`src/rtl/sm83_prefetch.sv`:
```
// Instruction-byte prefetcher: walks fetch_pc over the shared read port, queues
// {byte, address} pairs in a small FIFO and hands them to the decoder.
module sm83_prefetch #(
  parameter int          FIFO_DEPTH = 4,
  parameter logic [15:0] RESET_PC   = 16'h0000
) (
  input  logic                          clk,
  input  logic                          rst_n,
  output logic                          mem_req_o,
  input  logic                          mem_grant_i,
  output logic [15:0]                   mem_r_addr_o,
  input  logic [7:0]                    mem_r_data_i,
  input  logic                          redirect_valid_i,
  input  logic [15:0]                   redirect_pc_i,
  output logic                          out_valid_o,
  output logic [7:0]                    out_data_o,
  output logic [15:0]                   out_pc_o,
  input  logic                          out_ready_i,
  output logic [$clog2(FIFO_DEPTH):0]   fifo_level_o
);

  localparam int AW = $clog2(FIFO_DEPTH);
  localparam int LW = AW + 1;
  localparam logic [LW-1:0] DEPTH_C = LW'(FIFO_DEPTH);

  typedef struct packed {
    logic [7:0]  data;
    logic [15:0] pc;
  } entry_t;

  entry_t        fifo_q [FIFO_DEPTH];
  logic [LW-1:0] wr_q, wr_d, rd_q, rd_d;
  logic [15:0]   pc_q, pc_d;
  logic [LW-1:0] count;
  logic          push, pop;

  // Pointers carry an extra wrap bit so full and empty stay distinguishable.
  assign count        = wr_q - rd_q;
  assign mem_req_o    = (count < DEPTH_C) && !redirect_valid_i;
  assign out_valid_o  = (count != '0) && !redirect_valid_i;
  assign push         = mem_req_o && mem_grant_i;
  assign pop          = out_valid_o && out_ready_i;
  assign mem_r_addr_o = pc_q;
  assign fifo_level_o = count;
  assign out_data_o   = fifo_q[rd_q[AW-1:0]].data;
  assign out_pc_o     = fifo_q[rd_q[AW-1:0]].pc;

  always_comb begin
    wr_d = wr_q;
    rd_d = rd_q;
    pc_d = pc_q;
    if (redirect_valid_i) begin
      wr_d = '0;
      rd_d = '0;
      pc_d = redirect_pc_i;
    end else begin
      if (push) begin
        wr_d = wr_q + 1'b1;
        pc_d = pc_q + 16'd1;
      end
      if (pop) rd_d = rd_q + 1'b1;
    end
  end

  always_ff @(posedge clk or negedge rst_n) begin
    if (!rst_n) begin
      wr_q <= '0;
      rd_q <= '0;
      pc_q <= RESET_PC;
    end else begin
      wr_q <= wr_d;
      rd_q <= rd_d;
      pc_q <= pc_d;
    end
  end

  // Entry storage needs no reset: the pointers alone define what is valid.
  always_ff @(posedge clk) begin
    if (push) fifo_q[wr_q[AW-1:0]] <= '{data: mem_r_data_i, pc: pc_q};
  end

endmodule

```
`config.mk`:
```
export PLATFORM = asap7
export DESIGN_NAME = sm83_prefetch
export DESIGN_NICKNAME = d
export VERILOG_FILES = /design/src/rtl/sm83_prefetch.sv
export SDC_FILE = /design/constraint.sdc
export NUM_CORES = 1
export LEC_CHECK = 0
export BUFFER_PORTS_ARGS = -buffer_cell BUFx2_ASAP7_75t_R
export CORE_ASPECT_RATIO = 1.4
export CORE_MARGIN = 2.5
export CORE_UTILIZATION = 40
export CORNER = BC
export DETAILED_ROUTE_END_ITERATION = 8
export GPL_ROUTABILITY_DRIVEN = 0
export HOLD_SLACK_MARGIN = 15.0
export MAX_ROUTING_LAYER = M5
export PLACE_DENSITY = 0.59
export SYNTH_ARGS = -nofsm -noshare
export SYNTH_HDL_FRONTEND = slang
export SYNTH_SLANG_ARGS = --single-unit
```
`constraint.sdc`:
```
# times in ps, capacitances in fF
create_clock -name clk -period 320 [get_ports clk]
set_clock_uncertainty 15 [all_clocks]
set_input_delay 16 -clock clk [delete_from_list [all_inputs] [get_ports clk]]
set_output_delay 16 -clock clk [all_outputs]
set_load 1 [all_outputs]
```
`asap7_excerpts/config.mk`:
```
# Some lines of asap7/config.mk
# The design's config.mk overrides what is set with ?=.
export DONT_USE_CELLS          = *x1p*_ASAP7* *xp*_ASAP7*
export DONT_USE_CELLS          += SDF* ICG*
export PLACE_DENSITY ?= 0.60
export MIN_ROUTING_LAYER       ?= M2
export MIN_CLK_ROUTING_LAYER   ?= M4
export MAX_ROUTING_LAYER       ?= M7
```
`asap7_excerpts/tech.lef`:
```
# Some lines of asap7/lef/asap7_tech_1x_201209.lef
LAYER M2
  TYPE ROUTING ;
  DIRECTION HORIZONTAL ;
  WIDTH 0.018 ;
  PITCH 0.045 0.036 ;
END M2
LAYER M3
  TYPE ROUTING ;
  DIRECTION VERTICAL ;
  PITCH 0.036 ;
  WIDTH 0.018 ;
END M3
LAYER M4
  TYPE ROUTING ;
  DIRECTION HORIZONTAL ;
  PITCH 0.048 ;
  WIDTH 0.024 ;
END M4
LAYER M5
  TYPE ROUTING ;
  DIRECTION VERTICAL ;
  PITCH 0.048 ;
  WIDTH 0.024 ;
END M5
LAYER M6
  TYPE ROUTING ;
  DIRECTION HORIZONTAL ;
  PITCH 0.064 ;
  WIDTH 0.032 ;
END M6
LAYER M7
  TYPE ROUTING ;
  DIRECTION VERTICAL ;
  PITCH 0.064 ;
  WIDTH 0.032 ;
  TYPE ROUTING ;
  DIRECTION VERTICAL ;
END M7
# Some lines of asap7/lef/asap7sc7p5t_28_R_1x_220121a.lef
SITE asap7sc7p5t
  CLASS CORE ;
  SIZE 0.054 BY 0.270 ;
END asap7sc7p5t
```
`asap7_excerpts/setRC.tcl`:
```
# Some lines of asap7/setRC.tcl
# kohm/um and fF/um, for estimates until the routed wires are extracted.
set_layer_rc -layer M2 -resistance 4.62311E-02 -capacitance 1.84542E-01
set_layer_rc -layer M3 -resistance 3.63251E-02 -capacitance 1.53955E-01
set_layer_rc -layer M4 -resistance 2.03083E-02 -capacitance 1.89434E-01
set_layer_rc -layer M5 -resistance 1.93005E-02 -capacitance 1.71593E-01
set_layer_rc -layer M6 -resistance 1.18619E-02 -capacitance 1.76146E-01
set_layer_rc -layer M7 -resistance 1.25311E-02 -capacitance 1.47030E-01
set_wire_rc -signal -resistance 3.23151E-02 -capacitance 1.73323E-01
set_wire_rc -clock -resistance 5.13971E-02 -capacitance 1.44549E-01
```
`asap7_excerpts/cells.lib`:
```
/* Excerpt of the cell library that the flow read, with its values unchanged. It holds, for a
   selection of cell families, the type with the most total area after synthesis (run 1). Some cells
   of the worst setup path after synthesis (run 1) are included. Delay tables are given for some
   arcs of that path. Of an arc's conditions, only those that set its delay on the path are kept.
   All files have the units and conditions of the first. Other cells, attributes and tables are
   omitted. */
/* asap7/lib/NLDM/asap7sc7p5t_AO_RVT_FF_nldm_211120.lib.gz */
library (asap7sc7p5t_AO_RVT_FF_nldm_211120) {
  delay_model : table_lookup;
  capacitive_load_unit (1,ff);
  leakage_power_unit : "1pW";
  time_unit : "1ps";
  voltage_unit : "1V";
  input_threshold_pct_fall : 50;
  input_threshold_pct_rise : 50;
  nom_temperature : 0;
  nom_voltage : 0.77;
  output_threshold_pct_fall : 50;
  output_threshold_pct_rise : 50;
  slew_lower_threshold_pct_fall : 10;
  slew_lower_threshold_pct_rise : 10;
  slew_upper_threshold_pct_fall : 90;
  slew_upper_threshold_pct_rise : 90;
  operating_conditions (PVT_0P77V_0C) {
    process : 1;
    temperature : 0;
    voltage : 0.77;
  }
  lu_table_template (delay_template_7x7_x1) {
    variable_1 : input_net_transition;
    variable_2 : total_output_net_capacitance;
  }
  cell (AO21x1_ASAP7_75t_R) {
    area : 0.08748;
    leakage_power () {
      value : 82.0151;
    }
    pin (Y) {
      direction : output;
      function : "(A1 * A2) + (B)";
    }
    pin (A1) {
      direction : input;
      capacitance : 0.620008;
    }
    pin (A2) {
      direction : input;
      capacitance : 0.634173;
    }
    pin (B) {
      direction : input;
      capacitance : 0.634463;
    }
  }
  cell (AOI21x1_ASAP7_75t_R) {
    area : 0.11664;
    pin (Y) {
      direction : output;
      function : "(!A1 * !B) + (!A2 * !B)";
      timing () {
        related_pin : "A2";
        timing_sense : negative_unate;
        timing_type : combinational;
        cell_rise (delay_template_7x7_x1) {
          index_1 ("5, 10, 20, 40, 80, 160, 320");
          index_2 ("0.36, 0.72, 1.44, 2.88, 5.76, 11.52, 23.04");
          values ( \
            "6.61904, 7.57595, 9.43794, 13.1391, 20.4504, 35.0378, 64.2007", \
            "7.76555, 8.77546, 10.6628, 14.3608, 21.6687, 36.3202, 65.4578", \
            "9.39493, 10.5845, 12.7651, 16.7629, 24.143, 38.7732, 67.8957", \
            "11.7534, 13.1869, 15.8286, 20.4805, 28.7235, 43.594, 72.5818", \
            "15.2158, 17.0023, 20.3459, 26.1667, 36.0269, 52.7429, 82.5106", \
            "20.6427, 22.9044, 27.1395, 34.3163, 46.5634, 66.3428, 100.886", \
            "29.273, 32.1719, 37.6842, 47.0505, 62.379, 87.3435, 128.041" \
          );
        }
      }
    }
    pin (A1) {
      direction : input;
      capacitance : 1.23979;
    }
    pin (A2) {
      direction : input;
      capacitance : 1.08977;
    }
    pin (B) {
      direction : input;
      capacitance : 1.24162;
    }
  }
}
/* asap7/lib/NLDM/asap7sc7p5t_INVBUF_RVT_FF_nldm_220122.lib.gz */
library (asap7sc7p5t_INVBUF_RVT_FF_nldm_211120) {
  lu_table_template (delay_template_7x7_x1) {
    variable_1 : input_net_transition;
    variable_2 : total_output_net_capacitance;
  }
  cell (BUFx2_ASAP7_75t_R) {
    area : 0.0729;
    pin (Y) {
      direction : output;
      function : "A";
      timing () {
        related_pin : "A";
        timing_sense : positive_unate;
        timing_type : combinational;
        cell_fall (delay_template_7x7_x1) {
          index_1 ("5, 10, 20, 40, 80, 160, 320");
          index_2 ("1.44, 2.88, 5.76, 11.52, 23.04, 46.08, 92.16");
          values ( \
            "13.3951, 15.6055, 19.421, 26.363, 39.8217, 66.6058, 120.096", \
            "15.033, 17.2451, 21.0313, 27.9712, 41.4448, 68.2199, 121.71", \
            "18.1586, 20.3794, 24.1683, 31.066, 44.5322, 71.325, 124.821", \
            "22.9131, 25.2633, 29.1814, 36.1697, 49.6531, 76.4239, 129.922", \
            "29.5341, 32.0679, 36.0939, 43.2757, 56.7233, 83.4518, 136.725", \
            "38.7051, 41.5085, 45.8997, 53.2235, 66.7106, 93.3994, 146.873", \
            "51.8613, 55.0698, 59.9474, 67.7138, 81.4166, 108.192, 161.789" \
          );
        }
      }
    }
    pin (A) {
      direction : input;
      capacitance : 0.577042;
    }
  }
}
/* asap7/lib/NLDM/asap7sc7p5t_SIMPLE_RVT_FF_nldm_211120.lib.gz */
library (asap7sc7p5t_SIMPLE_RVT_FF_nldm_250407) {
  lu_table_template (delay_template_7x7) {
    variable_1 : input_net_transition;
    variable_2 : total_output_net_capacitance;
  }
  cell (FAx1_ASAP7_75t_R) {
    area : 0.20412;
    pin (CON) {
      direction : output;
      function : "(!A * !B) + (!A * !CI) + (!B * !CI)";
      timing () {
        related_pin : "CI";
        timing_sense : negative_unate;
        timing_type : combinational;
        when : "(!A * B)";
        cell_rise (delay_template_7x7) {
          index_1 ("5, 10, 20, 40, 80, 160, 320");
          index_2 ("0.72, 1.44, 2.88, 5.76, 11.52, 23.04, 46.08");
          values ( \
            "13.4748, 17.357, 24.9282, 39.8634, 69.5852, 128.93, 247.564", \
            "14.9002, 18.8075, 26.4331, 41.4159, 71.1427, 130.533, 249.192", \
            "17.9819, 21.8717, 29.5052, 44.5427, 74.3594, 133.754, 252.422", \
            "23.0376, 27.7676, 35.8551, 50.8996, 80.7694, 140.195, 258.893", \
            "29.8491, 36.0523, 46.5197, 63.7903, 93.7402, 153.196, 271.911", \
            "39.5308, 47.439, 60.9668, 83.2717, 119.301, 179.353, 298.026", \
            "53.6574, 63.7387, 81.1901, 110.409, 157.159, 230.078, 350.627" \
          );
        }
      }
    }
    pin (SN) {
      direction : output;
      function : "(A * B * !CI) + (A * !B * CI) + (!A * B * CI) + (!A * !B * !CI)";
    }
    pin (A) {
      direction : input;
      capacitance : 2.04328;
    }
    pin (B) {
      direction : input;
      capacitance : 2.24198;
    }
    pin (CI) {
      direction : input;
      capacitance : 1.65129;
    }
  }
  cell (NAND2x1_ASAP7_75t_R) {
    area : 0.08748;
    cell_leakage_power : 73.0228;
    leakage_power () {
      value : 73.0228;
    }
    pin (Y) {
      direction : output;
      function : "(!A) + (!B)";
    }
    pin (A) {
      direction : input;
      capacitance : 1.07898;
    }
    pin (B) {
      direction : input;
      capacitance : 1.08055;
    }
  }
}
/* asap7/lib/NLDM/asap7sc7p5t_SEQ_RVT_FF_nldm_220123.lib */
library (asap7sc7p5t_SEQ_RVT_FF_nldm_220123) {
  cell (DFFHQNx1_ASAP7_75t_R) {
    area : 0.2916;
    leakage_power () {
      value : 150.698;
    }
    pin (QN) {
      direction : output;
      function : "IQN";
    }
    pin (CLK) {
      direction : input;
      capacitance : 0.52201;
    }
    pin (D) {
      direction : input;
      capacitance : 0.62135;
    }
    ff (IQN,IQNN) {
      clocked_on : "CLK";
      next_state : "!D";
    }
  }
}
```
; Word-level counts from Yosys, hierarchy flattened
; Memory sizes are Yosys's and may differ from the RTL's.
; Cells that the tools add are included.
[totals]
regBits = 22
memories = 1
inputBits = 29
out_inout_bits = 45
ram_bits = 96
[classes]
mux = 8
n_addsub = 4
n_reduce_logical = 8
n_lt_le_gt_ge = 1
[mem_list]
columns = name, words, word_bits, read_ports, rd_clocked_by_memory_dff, wr, line_no
row1 = fifo_q, 4, 24, 1, 0, 1, 31  ; entry_t fifo_q [FIFO_DEPTH];
[op_table]
columns = op, count
row1 = 2-to-1 mux 16 bit, 2
row2 = "adder 16 x 1 -> 16 bit, second input constant", 1
row3 = 2-to-1 mux 3 bit, 4
row4 = "adder 3 x 1 -> 3 bit, second input constant", 2
row5 = logical AND 1 bit, 4
row6 = nonzero test 2 bit, 2
row7 = "less-than comparator 3 bit, second input constant", 1
row8 = nonzero test 3 bit, 1
row9 = subtractor 3 bit, 1
row10 = 2-to-1 mux 1 bit, 2
row11 = logical NOT 1 bit, 1

; Logic depth before layout (Yosys ltp)
; Gate-level depths: netlist (run 1).
[logic_depth]
depth_word = 6
depth_mapped = 12
mapped_depth_nobuf = 9

; Worst setup path before layout (run 1)
; Ideal clock, no wire load.
[synth_path]
path_type = reg-to-reg
start = register rd_q[0]
end = memory fifo_q[2][10] (netlist name)
setup_time_ps = 15.2
slack_ps = -0.1
synth_period_minus_slack_ps = 320.1
path_buffers = 4
stages_incl_launch_ff = 13
t_arrival_ps = 289.9
required_ps = 289.8
cell_sequence = DFFASRHQNx1 -> BUFx2 -> INVx1 -> BUFx2 -> NAND2x1 -> FAx1 -> XNOR2x2 -> XOR2x2 -> BUFx3 -> AND3x1 -> NAND2x1 -> BUFx6f -> AOI21x1
[synth_between]
elab_chain_cells = 6
[synth_lines]
columns = element, line_no
row1 = "start, declared", 32  ; logic [LW-1:0] wr_q, wr_d, rd_q, rd_d;
row2 = "start signal, assigned", 72  ; rd_q <= rd_d;
row3 = subtractor 3 bit, 38  ; assign count = wr_q - rd_q;
row4 = less-than comparator 3 bit, 39  ; assign mem_req_o = (count < DEPTH_C) && !redirect_valid_i;
row5 = logical AND 1 bit, 39
row6 = logical AND 1 bit, 41  ; assign push = mem_req_o && mem_grant_i;
row7 = 2-to-1 mux 1 bit, 79  ; if (push) fifo_q[wr_q[AW-1:0]] <= '{data: mem_r_data_i, pc: pc_q};
row8 = 2-to-1 mux 1 bit (implied by the code), 79
row9 = "end, declared", 31
; Every way passes these cells.

; Final worst setup path (run 1)
[layout_path]
start = register rd_q[0]
end = output port out_valid_o
[layout_between]
elab_chain_cells = 3
[layout_lines]
columns = element, line_no
row1 = subtractor 3 bit, 38
row2 = nonzero test 3 bit, 40  ; assign out_valid_o = (count != '0) && !redirect_valid_i;
row3 = logical AND 1 bit, 40
row4 = "end, declared", 15  ; output logic out_valid_o,
; Every way passes these cells.

; The excerpt's cells in the synthesized netlist (run 1)
[synth_cells_by_type]
columns = cell_type, count, total_area_um2
row1 = DFFHQNx1, 96, 27.994
row2 = AO21x1, 99, 8.661
row3 = NAND2x1, 63, 5.511
row4 = AOI21x1, 32, 3.732
row5 = BUFx2, 41, 2.989
row6 = FAx1, 1, 0.204
row7 = other types (30), 331, 35.225
row8 = all cells, 663, 84.316

; Slew, load and delay along the worst setup path after synthesis (run 1)
; Ideal clock, no wire load.
[synth_launch]
path_type = reg-to-reg
launch_clock_arrival_ps = 0.0
[synth_path_arcs]
columns = cell_type, arc, edges, input_slew_ps, output_load_fF, cell_delay_ps
row1 = DFFASRHQNx1, CLK to QN, rise to fall, 0.0, 0.58, 34.2
row2 = BUFx2, A to Y, fall to fall, 13.4, 6.45, 22.9
row3 = INVx1, A to Y, fall to rise, 19.0, 4.49, 20.0
row4 = BUFx2, A to Y, rise to rise, 29.9, 5.28, 24.7
row5 = NAND2x1, A to Y, rise to fall, 19.1, 1.65, 9.9
row6 = FAx1, CI to CON, fall to rise, 14.1, 1.01, 17.8
row7 = XNOR2x2, B to Y, rise to fall, 30.5, 1.08, 28.4
row8 = XOR2x2, B to Y, fall to rise, 7.9, 3.70, 28.6
row9 = BUFx3, A to Y, rise to rise, 15.6, 5.81, 19.2
row10 = AND3x1, B to Y, rise to rise, 14.9, 2.78, 25.4
row11 = NAND2x1, B to Y, rise to fall, 21.0, 7.87, 24.5
row12 = BUFx6f, A to Y, fall to fall, 40.1, 10.90, 25.1
row13 = AOI21x1, A2 to Y, fall to rise, 13.7, 0.62, 9.2
[synth_capture]
t_arrival_ps = 289.9
required_ps = 289.8
slack_ps = -0.1

==> results of run 1 <==
## report_power, final
group	leakage (nW)	switching (mW)	internal, mW
clock network	6.32	0.270	0.541
registers	16.8	0.153	0.919
logic	43.9	0.449	0.582
total	67.0	0.873	2.04
## registers in the layout, summed over array words and instances, names as in the netlist
| register | cells |
|---|---|
| fifo_q | 96 |
| wr_q | 3 |
| rd_q | 3 |
| mem_r_addr_o | 16 |
## metal layers
layer / GRT usage, % / up-vias
M2: 12.24 / 3494
M6: - / 0
M5: 1.485 / 0
M3: 13.46 / 235
M1: - / 2605
M7: - / -
M4: 3.016 / 48
## worst paths after layout
| kind | from | to |
|---|---|---|
| worst max-delay path | rd_q[0] | out_valid_o |
| worst min-delay path | rst_n | rd_q[2] |
| worst max register to register | rd_q[0] | rd_q[1] |
| worst min register to register | fifo_q[1][3] | fifo_q[1][3] |
| max in group asynchronous | rst_n | mem_r_addr_o[6] |
| min in group clk | mem_r_data_i[4] | fifo_q[1][20] |
## kinds of logic after synthesis
group                    after synthesis  share of synthesized area, %
AND/OR/NAND/NOR                      200                         21.29
XOR/XNOR                              10                         1.902
AO/OA/AOI/OAI                        208                         24.92
other                                  1                       0.05188
buffers and inverters                125                         8.508
adder cells (fa/ha/maj)                1                        0.2421
flip-flops                           118                         43.09
## critical path: stages, from the launching register on
cell,delay [ps]
DFFASRHQNx1_ASAP7_75t_R,43
INVx1_ASAP7_75t_R,13
NAND2x1_ASAP7_75t_R,10
FAx1_ASAP7_75t_R,19
XNOR2x2_ASAP7_75t_R,29
XOR2x2_ASAP7_75t_R,38
INVx2_ASAP7_75t_R,22
OA21x2_ASAP7_75t_R,21
BUFx2_ASAP7_75t_R,14
## cell type report
| cell class | count | area [sq um] |
|---|---|---|
| fill | 1076 | 95.12 |
| multi-input combinational | 419 | 40.82 |
| sequential | 118 | 36.33 |
| timing repair buffer | 236 | 17.50 |
| clock buffer | 24 | 5.817 |
| tap | 124 | 3.616 |
| inverter | 76 | 3.353 |
| tie | 22 | 0.9623 |
| clock inverter | 8 | 0.7727 |
## synthesized netlist by cell type (2+ instances only)
cell type	number	area, sq um
OA21x2_ASAP7_75t_R	37	3.776
NAND2x1_ASAP7_75t_R	63	5.511
OR3x4_ASAP7_75t_R	3	0.3937
INVx1_ASAP7_75t_R	75	3.281
BUFx3_ASAP7_75t_R	5	0.4374
AO21x1_ASAP7_75t_R	99	8.661
DFFHQNx1_ASAP7_75t_R	96	27.99
OR3x1_ASAP7_75t_R	8	0.6998
OR2x2_ASAP7_75t_R	4	0.3499
AO32x1_ASAP7_75t_R	7	0.8165
OAI22x1_ASAP7_75t_R	2	0.2916
BUFx2_ASAP7_75t_R	41	2.989
OAI21x1_ASAP7_75t_R	2	0.2333
BUFx6f_ASAP7_75t_R	2	0.2916
XOR2x2_ASAP7_75t_R	2	0.3208
AND2x2_ASAP7_75t_R	56	4.899
AOI21x1_ASAP7_75t_R	32	3.732
OA211x2_ASAP7_75t_R	26	3.033
DFFASRHQNx1_ASAP7_75t_R	22	8.340
AND3x1_ASAP7_75t_R	7	0.6124
NOR2x1_ASAP7_75t_R	45	3.937
AND4x1_ASAP7_75t_R	6	0.6124
XNOR2x2_ASAP7_75t_R	8	1.283
OR4x1_ASAP7_75t_R	3	0.3062
## what timing repair did
item / in CTS / in global routing
setup buffers: 0 / 0
hold buffers: 151 / 0
endpoints found under the hold margin: 76 / 0
setup endpoints to repair: 0 / 1
gates resized for setup: 0 / 1
==> Flow_metrics.wiki, run 1 <==
{| class="wikitable"
! Metric !! Value
|-
| Status || complete, no violations
|-
| Maximum number of pins on one net before global-route repair || 99
|-
| Highest achievable clock rate || approximately 3300 MHz
|-
| Utilization after layout || about 53%
|-
| H-tree levels || 4
|-
| Vias in the first global route || ~6300
|-
| Worst slack on hold paths || between 15 and 20 ps
|-
| Maximum buffer depth of the clock tree || 2
|-
| Antenna diode instance count || 0
|-
| Number of warnings reported in the yosys synthesis log || 1
|-
| Clk Tree Root Cell || BUFx4_ASAP7_75t_R
|-
| Total cell area at the placement stage || between 90 and 100 sq um
|-
| Detailed-route DRC error count || 0
|-
| Class of the tightest hold or removal check || input pin to asynchronous set/reset pin
|-
| Post-Syn Area || roughly 84 sq um
|-
| Hpwl dp || around 1.3 mm
|-
| Routed length on M2 || roughly 750 um
|-
| Share of the clock period used by the worst path after layout || approximately 95%
|-
| Maximum capacitance violations || 0
|-
| Most common cell after layout, fill and taps aside || BUFx2_ASAP7_75t_R
|-
| Worst-skew pair later-pin latency || 62 ps
|-
| Final worst-path setup slack || between 15 and 20 ps
|-
| Count of mapped cells out of synthesis || between 600 and 700
|-
| Chip height || approximately 22 um
|-
| Worst voltage drop across the vdd grid || 0.007283 V
|-
| Total power consumption of the routed design || ~3 mW
|-
| IO Port Bufs || 73
|-
| Synth unique cells || 36
|-
| Clock tree from TritonCTS || built
|-
| Design area || ~110 sq um
|-
| Reg clk slew, reported paths || approximately 12 ps
|-
| Number of register bits inferred by synthesis || 118
|-
| Final setup viols || 0
|-
| Global routing usage summed across all routing layers || 8.135%
|-
| Final Hold Viols || 0
|-
| Startpoint Class || flip-flop
|-
| Count of non-filler cells in the finished layout || 1027
|-
| Mean instance size in the synthesized netlist || roughly 0.13 sq um
|-
| Initial Utilization || approximately two fifths
|-
| Ratio of cells with drive above 1 in the final layout || roughly 46%
|-
| Remaining antenna violation count after routing || 0
|-
| Highest metal layer with signal wires || M5
|-
| Vias per std cell || between 6 and 7
|-
| CTS buffer count || 17
|-
| Std-Cell Rows || 62
|-
| Static leakage power || between 60 and 70 nW
|-
| Arrival time at the worst endpoint || approximately 270 ps
|-
| Sink Count || between 100 and 150
|-
| Top flip-flop cell by instance count after synthesis || DFFHQNx1_ASAP7_75t_R
|-
| Total wire length || 1.975 mm
|-
| Width of the chip || roughly 17 um
|-
| Crit path time final || roughly 300 ps
|-
| Via count || 6382
|-
| First-pass GRT wire length || just over 3 mm
|-
| Critical Path RT || ~290 ps
|-
| Detailed-routed wire length on M3 || slightly above 1 mm
|-
| Critical Path Sink Type || primary output
|-
| Kind of critical path || flip-flop to primary output
|-
| Final nets || 920
|-
| Area delta synth->final || 29.48%
|-
| Top-Level Pins || 74
|-
| Unrepaired setup endpoints after global routing || no
|-
| Die outline area || 383.0 sq um
|-
| DRC marker count from the first detailed-route iteration || between 100 and 150
|-
| Maximum fanout encountered on the critical timing path || 13
|-
| Average detailed-routed wire length per instance || 1.923 um
|-
| Depth of the most critical reg-to-reg path || 12
|-
| Final Max Slew Viols || 0
|-
| Post-place setup slack || a little under 40 ps
|-
| Ys async rst share || a little under a fifth
|-
| Headroom to the max-slew limit || roughly 58%
|-
| Setup slack, reg-to-reg || between 20 and 30 ps
|-
| Core footprint || around 200 sq um
|-
| Placed Instances || 844
|-
| Total M4 wirelength after detailed routing || approximately 170 um
|-
| Total congestion overflow after global routing || 0
|-
| Power density over the cells || between 20000 and 30000 nW/um^2
|-
| Commonest cells after routing, fill and taps aside || BUFx2_ASAP7_75t_R (224), AO21x1_ASAP7_75t_R (99), DFFHQNx1_ASAP7_75t_R (96), INVx1_ASAP7_75t_R (74), NAND2x1_ASAP7_75t_R (62)
|-
| Setup TNS || 0 ps
|-
| First-pass DRT Iterations || 4
|-
| Worst-Margin Slew || approximately 130 ps
|-
| Sequential-to-total area share from yosys stat || a little over two fifths
|}
No activity file was read; power rests on OpenSTA's default activity.
==> inputs of run 2 (changes only) <==
--- a/config.mk
+++ b/config.mk
@@ -8,13 +8,13 @@
 export BUFFER_PORTS_ARGS = -buffer_cell BUFx2_ASAP7_75t_R
 export CORE_ASPECT_RATIO = 1.4
 export CORE_MARGIN = 2.5
-export CORE_UTILIZATION = 40
+export CORE_UTILIZATION = 25
 export CORNER = BC
 export DETAILED_ROUTE_END_ITERATION = 8
 export GPL_ROUTABILITY_DRIVEN = 0
 export HOLD_SLACK_MARGIN = 15.0
 export MAX_ROUTING_LAYER = M5
-export PLACE_DENSITY = 0.59
+export PLACE_DENSITY = 0.41
 export SYNTH_ARGS = -nofsm -noshare
 export SYNTH_HDL_FRONTEND = slang
 export SYNTH_SLANG_ARGS = --single-unit
==> Flow_metrics.wiki, run 2 (same netlist as run 1, synthesis figures left out) <==
{| class="wikitable"
! Metric !! Value
|-
| Depth of the most critical reg-to-reg path || 8
|-
| Detailed-route DRC error count || 0
|-
| Std-Cell Rows || 79
|-
| DRC marker count from the first detailed-route iteration || 88
|-
| Placed Instances || 878
|-
| Most common cell after layout, fill and taps aside || BUFx2_ASAP7_75t_R
|-
| First-pass GRT wire length || 3.341 mm
|-
| Sequential cell area || 36.33 sq um
|-
| Filler Cells Inserted || approximately 1600
|-
| Detailed-routed wire length on M3 || between 1 and 1.5 mm
|-
| Post-place setup slack || around 33 ps
|-
| Final nets || about 900
|-
| Initial Utilization || roughly a quarter
|-
| Total congestion overflow after global routing || 0
|-
| Final Hold Viols || 0
|-
| Die outline area || 548.5 sq um
|-
| Worst voltage drop across the vdd grid || 0.005883 V
|-
| Class of the tightest hold or removal check || input pin to flip-flop
|-
| Worst-skew pair later-pin latency || 60 ps
|-
| Total wire length || 2.180 mm
|-
| Global routing usage summed across all routing layers || around 6.3%
|-
| Chip height || 26.73 um
|-
| Arrival time at the worst endpoint || between 300 and 400 ps
|-
| Worst slack on hold paths || 15.92 ps
|-
| Unrepaired setup endpoints after global routing || no
|-
| Total power consumption of the routed design || between 3 and 4 mW
|-
| Setup slack, reg-to-reg || about 3.6 ps
|-
| Post-CTS setup buffers || 0
|-
| Worst reg2reg path endpoint || wr_q[2]
|-
| Maximum fanout encountered on the critical timing path || between 40 and 50
|-
| Hold-critical path endpoint || wr_q[0]
|-
| Sink Count || 118
|-
| First-pass DRT Iterations || 3
|-
| Total M4 wirelength after detailed routing || between 150 and 200 um
|-
| Status || complete, no violations
|-
| Top-Level Pins || 74
|-
| Startpoint Class || flip-flop
|-
| Commonest cells after routing, fill and taps aside || BUFx2_ASAP7_75t_R (222), AO21x1_ASAP7_75t_R (99), DFFHQNx1_ASAP7_75t_R (96), INVx1_ASAP7_75t_R (75), NAND2x1_ASAP7_75t_R (61)
|-
| Headroom to the max-slew limit || between 50% and 60%
|-
| Vias in the first global route || between 6000 and 7000
|-
| Crit path time final || roughly 320 ps
|-
| IO Port Bufs || between 70 and 80
|-
| Routed length on M2 || ~900 um
|-
| Share of the clock period used by the worst path after layout || between 90% and 100%
|-
| Clock tree from TritonCTS || built
|-
| Area delta synth->final || 31.33%
|-
| Launch point of the worst hold path || mem_grant_i
|-
| Kind of critical path || flip-flop to flip-flop
|-
| Area occupied by multi-input gates || just over 40 sq um
|-
| Setup TNS || 0 ps
|-
| CTS buffer count || 17
|-
| Via count || between 6000 and 7000
|-
| Final worst-path setup slack || between 3 and 4 ps
|-
| Core footprint || between 300 and 400 sq um
|-
| Highest achievable clock rate || around 3200 MHz
|-
| Flip-flop count of the largest register, all copies and words added || 96
|-
| Reg clk slew, reported paths || between 9 and 10 ps
|-
| Average detailed-routed wire length per instance || slightly above 2 um
|-
| Critical Path Sink Type || flip-flop
|-
| Critical Path RT || about 350 ps
|-
| Startpoint of the lowest-slack register-to-register path || wr_q[1]
|-
| Clk Tree Root Cell || BUFx8_ASAP7_75t_R
|-
| Count of non-filler cells in the finished layout || approximately 1100
|-
| Remaining antenna violation count after routing || 0
|-
| Maximum capacitance violations || 0
|-
| Final Max Slew Viols || 0
|-
| Antenna diode instance count || 0
|-
| Vias per std cell || between 6 and 7
|-
| Static leakage power || approximately 68 nW
|-
| Worst-Margin Slew || around 150 ps
|-
| Width of the chip || approximately 21 um
|-
| Maximum number of pins on one net before global-route repair || just under 100
|-
| Final setup viols || 0
|-
| Power density over the cells || approximately 27000 nW/um^2
|-
| Maximum buffer depth of the clock tree || 2
|-
| Cells on Worst Hold Path || 5
|-
| Ratio of cells with drive above 1 in the final layout || approximately 45%
|-
| H-tree levels || 4
|-
| Hpwl dp || between 1 and 1.5 mm
|}
run 2: critical path, stage by stage, from the launching register on:
cell and delay, ps:
DFFASRHQNx1_ASAP7_75t_R 42, INVx1_ASAP7_75t_R 24, FAx1_ASAP7_75t_R 24, XNOR2x2_ASAP7_75t_R 29
XOR2x2_ASAP7_75t_R 38, AND4x1_ASAP7_75t_R 28, BUFx6f_ASAP7_75t_R 20, XNOR2x2_ASAP7_75t_R 34
AND2x2_ASAP7_75t_R 14
run 2: cell type report:
class | instances | area share (%)
Clock buffer | 27 | 6.188
Inverter | 76 | 3.015
Clock inverter | 5 | 0.3423
Timing Repair Buffer | 232 | 15.69
Tie cell | 22 | 0.8690
Multi-Input combinational cell | 419 | 36.92
Sequential cell | 118 | 32.81
Tap cell | 158 | 4.161
run 2: where the power goes:
part           total (mW)  switching (mW)  internal [mW]  leakage [nW]
logic                1.04           0.457          0.583          44.2
registers            1.08           0.155          0.922          16.8
clock network       0.885           0.280          0.605          6.98
run 2: worst max path at each step:
stage / end / depth (start not counted) / startpoint
6_report: wr_q[2] / 8 / wr_q[1]
3_3_place_gp: wr_q[2] / 8 / wr_q[1]
4_1_cts: out_valid_o / 7 / wr_q[1]
5_1_grt: wr_q[2] / 8 / wr_q[1]
2_1_floorplan: fifo_q[0][16] / 12 / rd_q[0]
3_5_place_dp: wr_q[2] / 8 / wr_q[1]
run 2: metrics by stage:
step / area (sq um) / util (%)
2_1_floorplan: 85.29 / -
3_3_place_gp: 92.73 / 28.15
3_5_place_dp: 92.73 / 28.15
4_1_cts: 110.7 / 33.60
5_1_grt: 110.7 / 33.62
6_report: 110.7 / 33.62
run 2: per-layer routing:
metal	track usage (%)	share of wire, %	up-vias
M3	9.690	48	242
M4	2.193	8.5	50
M6	-	0	0
M7	-	0	-
M1	-	-	2598
M2	10.45	41	3591
M5	1.193	2.0	0
run 2: repair_timing:
action	4_1_cts	5_1_grt
hold buffers	147	0
resized for setup	0	1
endpoints found under the setup margin	0	16
hold endpoints to repair	76	0
